===== config.mk =====
export PLATFORM = ihp-sg13g2
export DESIGN_NAME = seq_err_counter
export DESIGN_NICKNAME = d
export VERILOG_FILES = /design/src/rtl/seq_err_counter.sv
export SDC_FILE = /design/constraint.sdc
export NUM_CORES = 1
export LEC_CHECK = 0
export ABC_AREA = 1
export BUFFER_PORTS_ARGS = -buffer_cell sg13g2_buf_2
export CAP_MARGIN = 20
export CORE_AREA = 18 18 81 84
export CTS_CLUSTER_SIZE = 7
export DETAILED_ROUTE_END_ITERATION = 10
export DIE_AREA = 0 0 99 102
export PLACE_DENSITY = 0.77
export SKIP_LAST_GASP = 1
export SLEW_MARGIN = 15
export SYNTH_ARGS = -nofsm -noshare
export SYNTH_HDL_FRONTEND = slang
export SYNTH_SLANG_ARGS = --single-unit
export TNS_END_PERCENT = 100

===== constraint.sdc =====
create_clock -name i_clk -period 2 [get_ports i_clk]
set_input_delay 0.2 -clock i_clk [delete_from_list [all_inputs] [get_ports i_clk]]
set_output_delay 0.2 -clock i_clk [all_outputs]
set_load 0.01 [all_outputs]

===== src/rtl/seq_err_counter.sv =====
// Saturating error counter with synchronous clear; clear has priority over increment.
module seq_err_counter #(
  parameter int CNT_W = 16
) (
  input  logic             i_clk,
  input  logic             i_rst_n,
  input  logic             i_clr,
  input  logic             i_inc,
  output logic [CNT_W-1:0] o_count
);

  logic [CNT_W-1:0] r_count;
  logic             w_sat;

  assign w_sat   = &r_count;
  assign o_count = r_count;

  always_ff @(posedge i_clk or negedge i_rst_n) begin
    if (!i_rst_n) begin
      r_count <= '0;
    end else if (i_clr) begin
      r_count <= '0;
    end else if (i_inc && !w_sat) begin
      r_count <= r_count + CNT_W'(1);
    end
  end

endmodule


==> results of run 1 <==
-- worst max-delay path by stage --
stage,slack [ps],endpoint,depth (start not counted),start
6_report,140,o_count[12],12,o_count[1]
5_1_grt,-5,o_count[1],13,o_count[1]
4_1_cts,70,o_count[2],11,o_count[0]
3_5_place_dp,120,o_count[14],11,o_count[0]
3_3_place_gp,260,o_count[6],11,o_count[0]
2_1_floorplan,380,o_count[14],12,o_count[0]
-- area by class of cell --
type	count	area (µm²)	area share (%)
multi-input combinational	92	777	38.9
timing repair buffer	36	299	15.0
sequential	16	786	39.4
inverter	16	87.1	4.37
clock buffer	5	45.4	2.27
-- per-layer routing --
metal / vias to the layer above / track usage, %
Metal1: 503 / -
Metal2: 398 / 12.8
Metal3: 32 / 7.43
Metal4: 0 / 0
Metal5: - / 0
-- cell families after synthesis --
group                  after synthesis  share of synthesized area (%)
buffers and inverters               21                           7.82
DFF                                 16                           46.3
AOI/OAI and AO/OA                    1                          0.536
and+or+nand+nor                     91                           45.3
-- cell usage in the layout (no fill, tap or decap), drive strengths merged --
cell type  count
nor2          18
nor4           1
nand4          3
nand3         16
a21oi          1
nand2         36
nor3          17
dfrbpq        16
buf           41
inv           16
-- power by group --
part	internal, mW	switching, mW	total, mW
registers	0.437	0.00363	0.441
clock network	0.0494	0.0688	0.118
logic	0.0109	0.0226	0.0335
-- repair_timing --
action | 4_1_cts | 5_1_grt
endpoints found under the setup margin | 0 | 15
setup buffers | 0 | 7
resized for setup | 0 | 2
-- critical path: stages (launching register included) --
cell and delay [ps]:
dfrbpq_1 220, nand2_2 90, nor3_2 150, nand4_1 130
buf_2 110, nor3_2 120, nand4_1 220, nor3_2 160
nand3_1 140, nand2_2 70, buf_1 150, nand3_1 110
nand2_1 60
-- per-stage QoR --
stage | setup WS, ps | util [%] | hold slack, ps | total power, mW | cells
finish | 139 | 49.7 | 220 | 0.593 | 165
global route | -4.90 | 49.7 | 202 | 0.619 | 165
CTS | 74.7 | 48.3 | 211 | 0.598 | 158
detailed placement | 120 | 47.2 | 294 | 0.480 | 153
global placement | 260 | 47.2 | 293 | 0.479 | 153
floorplan | 383 | - | 297 | 0.464 | 129
==> summary.md, run 1 <==
| Metric | Value |
|---|---|
| First-pass GRT wire length | about 5400 µm |
| Drc violations | 0 |
| Tmin final | between 1500 and 2000 ps |
| Vias in the first global route | between 800 and 900 |
| Endpoint type of the worst setup path | flip-flop |
| Status | finished clean |
| Antenna Cells | 0 |
| Overflow after GRT | 0 |
| WHS Path Cells | 3 |
| Die H | between 100 and 150 µm |
| Most numerous cell in the Yosys netlist | nand2_1 |
| Reg-to-reg endpoint | o_count[12] |
| Max-fanout violation count | 0 |
| TritonCTS Sinks | 16 |
| Metal2 WL | 1730 µm |
| Core area | between 4000 and 5000 µm² |
| Clock Skew | ~5.7 ps |
| Max reg flops | 16 |
| FF-to-FF setup slack | 140 ps |
| Slew Viols, Final | 0 |
| Synth top area share | between 40% and 50% |
| CP max FO | 7 |
| Cell variety after synth | 14 |
| Iteration-0 DRC Markers | roughly 80 |
| Worst Path Required | 2060 ps |
| Area contributors post-synth | dfrbpq_1 46%, nand2_1 14%, nand3_1 8.6%, nor2_1 7.7%, nor3_1 7.5% |
| Rel. slew slack | a little over 90% |
| Gr usage total | 4.93% |
| Area Growth Syn to Fin | 17.8% |
| Synth warn | 1 |
| Skew-Pair Late Insertion Delay | between 150 and 200 ps |
| Metal3 wire length | between 1000 and 1500 µm |
| Fin. Hold Viols | 0 |
| Final setup violation count | 0 |
| Worst Hold Path EP | o_count[0] |
| Initial antenna violation count | 0 |
| Post-DRT Antenna Nets | 0 |
| # H-tree levels | 2 |
| Largest net degree at the start of global routing | 9 |
| Avg WL per Cell | between 15 and 20 µm |
| Total wire length | around 3200 µm |
| I/O pin cnt | 20 |
| Primary FF master, synth | dfrbpq_1 |
| Synth Net Count | approximately 130 |
| Num CTS Buffers | 5 |
| Fill cell count | 243 |
| Max frequency | ~540 MHz |
| First drt pass iteration count | 4 |
| Setup TNS | 0 ps |
| Final net count | approximately 170 |
| RR Startpoint | o_count[1] |
| Post-synth top cells | 33 x nand2_1, 18 x nor2_1, 16 x dfrbpq_1, 16 x inv_1, 16 x nand3_1 |
| Largest area contributor in the netlist | dfrbpq_1 |
| FF+latch count, synth | 16 |
| Initial core utilization | about 42% |
| Fraction of layout cells with a size suffix above 1 | roughly a fifth |
| Min-delay src | i_inc |
| Startpoint class of the critical path | flip-flop |
| Syn Std Cell Area | 1690 µm² |
| Routability cong. | about 0.47 |
| P per Cell Area | a little under 300 nW/µm² |
| Die W | 99 µm |
| Tap Cells | 0 |
| Die area | 10100 µm² |
| Static Leak | between 100 and 150 nW |
| Syn Inst Count | ~130 |
| Hold buffer count at cts | 0 |
| Via density | roughly 5.7 |
| Max clock buf depth | 2 |
| Row cnt | 17 |
| Root buffer cell | buf_2 |
| Register area share after synthesis | a little under half |
| Crit path arrival time | approximately 1900 ps |
| Worst-margin pin slew | around 230 ps |
| Port Buffers | 19 |
| Top sig layer | Metal4 |
| Post-layout instance area | ~2000 µm² |
| Tcrit/Tclk final | between 90% and 100% |
| CTS tree | built |
| Post-DP HPWL | between 2000 and 3000 µm |
| Post-Place Cell Area | 1890 µm² |
| CP Class | flip-flop to flip-flop |
| Worst reg2reg path depth | 12 |
| Min-Delay Path Class | input pin to flip-flop |
| DR vias | roughly 930 |
| Clock slew at reported path FFs | 50 ps |
| Number of max-cap violations | 0 |
| Mean post-synth cell area | around 13 µm² |
| Metal4 wire length | 129 µm |
| Worst vdd ir | between 0.002 and 0.003 V |
Power figures use the tool's default switching activity.
==> inputs of run 2 (changes only) <==
- RECOVER_POWER: unset -> 50
==> summary.md, run 2 (synthesis gave the netlist of run 1 again) <==
| Metric | Value |
|---|---|
| Drc violations | 0 |
| CP max FO | 7 |
| Max reg flops | 16 |
| Gr usage total | ~5% |
| I/O pin cnt | 20 |
| Num CTS Buffers | 5 |
| Routability cong. | between 0.4 and 0.5 |
| Most frequent cells in the layout | 33 x nand2_1, 21 x buf_2, 20 x buf_1, 18 x nor2_1 |
| Max-fanout violation count | 0 |
| Root buffer cell | buf_2 |
| Worst Path Required | approximately 2100 ps |
| Iteration-0 DRC Markers | 82 |
| Worst vdd ir | about 0.0027 V |
| CP Class | flip-flop to flip-flop |
| Number of max-cap violations | 0 |
| Post-DP HPWL | between 2000 and 3000 µm |
| Fraction of layout cells with a size suffix above 1 | between 10% and 20% |
| Slew Viols, Final | 0 |
| Commonest non-fill, non-tap cell in the layout | nand2_1 |
| Reg-to-reg endpoint | o_count[12] |
| Worst-margin pin slew | approximately 230 ps |
| Dpl cells | about 150 |
| Crit path arrival time | 1920 ps |
| Area Growth Syn to Fin | 17.3% |
| Fin. Hold Viols | 0 |
| Static Leak | between 100 and 150 nW |
| Final setup violation count | 0 |
| Clock Skew | 5.60 ps |
| CP endpoint | o_count[12] |
| CTS tree | built |
| First drt pass iteration count | 4 |
| FF-to-FF setup slack | 140 ps |
| P per Cell Area | 298 nW/µm² |
| Clock slew at reported path FFs | ~50 ps |
| Die area | approximately 10000 µm² |
| Tmin final | between 1500 and 2000 ps |
| Initial core utilization | between 40% and 50% |
| Fill cell count | 247 |
| Post-DRT Antenna Nets | 0 |
| Fin worst setup slack | 144 ps |
| Post-Place Cell Area | 1890 µm² |
| DR vias | slightly above 900 |
| Min-Delay Path Class | input pin to flip-flop |
| Vias in the first global route | around 870 |
| Row cnt | 17 |
| Avg WL per Cell | between 15 and 20 µm |
| Largest net degree at the start of global routing | 9 |
| Rel. slew slack | around nine tenths |
| Tap Cells | 0 |
| Tcrit/Tclk final | around 93% |
| Endpoint type of the worst setup path | flip-flop |
| Setup Slack @ Placement | about 120 ps |
| Max frequency | 539 MHz |
| First-pass GRT wire length | around 5400 µm |
| Overflow after GRT | 0 |
| Worst reg2reg path depth | 12 |
| TritonCTS Sinks | 16 |
| Core area | around 4000 µm² |
| RR Startpoint | o_count[1] |
| Antenna Cells | 0 |
| Port Buffers | 19 |
| Die H | between 100 and 150 µm |
| CP Launch Point | o_count[1] |
| Max clock buf depth | 2 |
| # H-tree levels | 2 |
| Via density | about 5.7 |
| Setup TNS | 0 ps |
| Initial antenna violation count | 0 |
| Die W | a little under 100 µm |
| Non-filler cells in the finished layout | approximately 170 |
| Status | finished clean |
| Final net count | between 150 and 200 |
| Post-layout instance area | 1980 µm² |
| Total wire length | 3250 µm |
| Skew-Pair Late Insertion Delay | 180 ps |
| Startpoint class of the critical path | flip-flop |
[run 2: cell count changes in the layout (fill, tap and decap cells not counted)]
cell   delta
buf_1     +5
buf_2     -5
[run 2: timing repair]
action,in CTS,in global routing
gates resized for setup,0,2
endpoints found under the hold margin,0,0
setup buffers,0,7
hold buffers,0,0
setup endpoints to repair,0,15
[run 2: final cells by class]
| cell class | instances | area [µm²] | share of cell area (%) |
|---|---|---|---|
| Sequential cell | 16 | 786 | 39.6 |
| Multi-Input combinational cell | 92 | 777 | 39.1 |
| Timing Repair Buffer | 36 | 290 | 14.6 |
| Inverter | 16 | 87.1 | 4.39 |
| Clock buffer | 5 | 45.4 | 2.29 |
[run 2: report_power, final]
part | total, mW | internal (mW) | switching [mW]
registers | 0.441 | 0.437 | 0.00366
clock network | 0.118 | 0.0494 | 0.0684
logic | 0.0334 | 0.0107 | 0.0227
[run 2: layer usage]
metal | vias to the layer above | GRT usage [%] | wire length [µm]
Metal1 | 503 | - | -
Metal2 | 394 | 12.8 | 1730
Metal3 | 35 | 7.43 | 1390
Metal4 | 2 | 0 | 130
Metal5 | - | 0 | 2
[run 2: worst max-delay path, stage by stage, from the launching register on]
cell and delay [ps]:
dfrbpq_1 220, nand2_2 90, nor3_2 160, nand4_1 130, buf_2 110, nor3_2 120, nand4_1 220, nor3_2 160
nand3_1 140, nand2_2 70, buf_1 150, nand3_1 110, nand2_1 50
[run 2: worst min path at each step]
stage	start	depth (start not counted)	slack [ps]	to
floorplan	i_rst_n	0	300	o_count[0]
global placement	o_count[15]	2	290	o_count[15]
detailed placement	o_count[15]	2	290	o_count[15]
CTS	i_inc	3	210	o_count[0]
global route	i_inc	3	200	o_count[0]
finish	i_inc	3	220	o_count[0]
[run 2: metrics by stage]
step	utilization, %	hold slack (ps)	power (mW)
2_1_floorplan	-	297	0.464
3_3_place_gp	47.2	293	0.479
3_5_place_dp	47.2	294	0.480
4_1_cts	48.3	211	0.598
5_1_grt	49.5	202	0.618
6_report	49.5	222	0.592
==> inputs of run 3 (changes only) <==
- REMOVE_ABC_BUFFERS: unset -> 1
==> summary.md, run 3 (synthesis gave the netlist of run 1 again) <==
| Metric | Value |
|---|---|
| Min-Delay Path Class | input pin to flip-flop |
| Setup TNS | 0 ps |
| Via density | 5.74 |
| Iteration-0 DRC Markers | 97 |
| Avg WL per Cell | approximately 20 µm |
| Core area | 4010 µm² |
| I/O pin cnt | 20 |
| P per Cell Area | between 200 and 300 nW/µm² |
| Largest net degree at the start of global routing | 9 |
| Worst reg2reg path depth | 11 |
| First drt pass iteration count | 4 |
| Startpoint class of the critical path | flip-flop |
| Multi-input gate area | between 700 and 800 µm² |
| Fraction of layout cells with a size suffix above 1 | 16.5% |
| Status | finished clean |
| Number of max-cap violations | 0 |
| Hold buffer count at cts | 0 |
| Overflow after GRT | 0 |
| Metal2 WL | 1780 µm |
| Crit path arrival time | between 1500 and 2000 ps |
| Static Leak | about 130 nW |
| WHS Path Cells | 3 |
| Num CTS Buffers | 5 |
| Root buffer cell | buf_2 |
| Metal3 wire length | between 1000 and 1500 µm |
| Routability cong. | about 0.47 |
| Tcrit/Tclk final | between 80% and 90% |
| Worst vdd ir | between 0.003 and 0.004 V |
| Initial antenna violation count | 0 |
| Max clock buf depth | 2 |
| Fill cell count | 261 |
| Total wire length | between 3000 and 4000 µm |
| Tap Cells | 0 |
| Clock Skew | 2.09 ps |
| Post-DRT Antenna Nets | 0 |
| Clock slew at reported path FFs | around 50 ps |
| Post-layout total power | slightly below 600 µW |
| Min-delay src | i_inc |
| Max-fanout violation count | 0 |
| Drc violations | 0 |
| Post-Place Cell Area | 1890 µm² |
| Worst-margin pin slew | 232 ps |
| Row cnt | 17 |
| Worst hold slack | between 200 and 250 ps |
| Die area | slightly above 10000 µm² |
| RR Startpoint | o_count[1] |
| Max reg flops | 16 |
| Fin. Hold Viols | 0 |
| First-pass GRT wire length | between 5000 and 6000 µm |
| CTS tree | built |
| CP Class | flip-flop to flip-flop |
| Slew Viols, Final | 0 |
| Commonest non-fill, non-tap cell in the layout | nand2_1 |
| Metal4 wire length | 109 µm |
| Antenna Cells | 0 |
| Vias in the first global route | 868 |
| Endpoint type of the worst setup path | flip-flop |
| Post-layout instance area | 1980 µm² |
| Post-DP HPWL | about 2500 µm |
| Port Buffers | 19 |
| Initial core utilization | 42.2% |
| Tmin final | 1790 ps |
| Register area | a little under 800 µm² |
| Die H | around 100 µm |
| CP max FO | 7 |
| Gr usage total | under 10% |
| Area Growth Syn to Fin | 17.0% |
| Worst Path Required | between 2000 and 2500 ps |
| Rel. slew slack | between 90 and 100% |
| Util after Layout | between 40% and 50% |
| Final net count | 170 |
| # H-tree levels | 2 |
| Skew-Pair Late Insertion Delay | roughly 180 ps |
| Most frequent cells in the layout | 33 x nand2_1, 20 x buf_1, 19 x buf_2, 18 x nor2_1 |
| Die W | ~99 µm |
| DR vias | 941 |
| Max frequency | ~560 MHz |
| TritonCTS Sinks | 16 |
| CP Launch Point | o_count[1] |
| Final setup violation count | 0 |
run 3: final timing paths:
path | end | slack, ps
max reg2reg | o_count[6] | 210
min | o_count[0] | 220
max | o_count[6] | 210
min in group asynchronous | o_count[13] | 440
min reg2reg | o_count[15] | 300
max in group asynchronous | o_count[5] | 1530
run 3: power breakdown:
part | total (mW) | internal, mW | switching (mW)
logic | 0.0335 | 0.0110 | 0.0225
clock network | 0.116 | 0.0493 | 0.0668
registers | 0.441 | 0.437 | 0.00335
total | 0.591 | 0.498 | 0.0926
run 3: through the flow:
step / instances / setup slack (ps)
after global routing: 164 / -8.96
after detailed placement: 152 / 142
after floorplan: 124 / 320
final: 164 / 207
after CTS: 157 / 96.6
after global placement: 152 / 259
run 3: area by class of cell:
class                      instances  area share [%]
inverter                          16            4.40
timing repair buffer              35            14.5
sequential                        16            39.7
multi-input combinational         92            39.2
clock buffer                       5            2.29
run 3: metal layers:
metal | GRT usage [%] | share of wire (%) | up-vias
Metal5 | 0 | 0 | -
Metal4 | 0 | 3.4 | 0
Metal1 | - | - | 502
Metal2 | 12.8 | 55 | 412
Metal3 | 6.84 | 42 | 27
run 3: what timing repair did:
item | in CTS | in global routing
endpoints found under the setup margin | 0 | 15
gates resized for setup | 0 | 2
setup buffers | 0 | 7
hold endpoints to repair | 0 | 0
run 3: worst max-delay path: stages (launching register included):
cell and delay, ps:
dfrbpq_1 220, nand2_2 80, nor3_2 140, nand4_1 190, nor3_2 150, nand4_1 200, nor3_2 170, nand3_1 150
nand2_2 70, buf_1 150, nand3_1 100, nand2_1 50
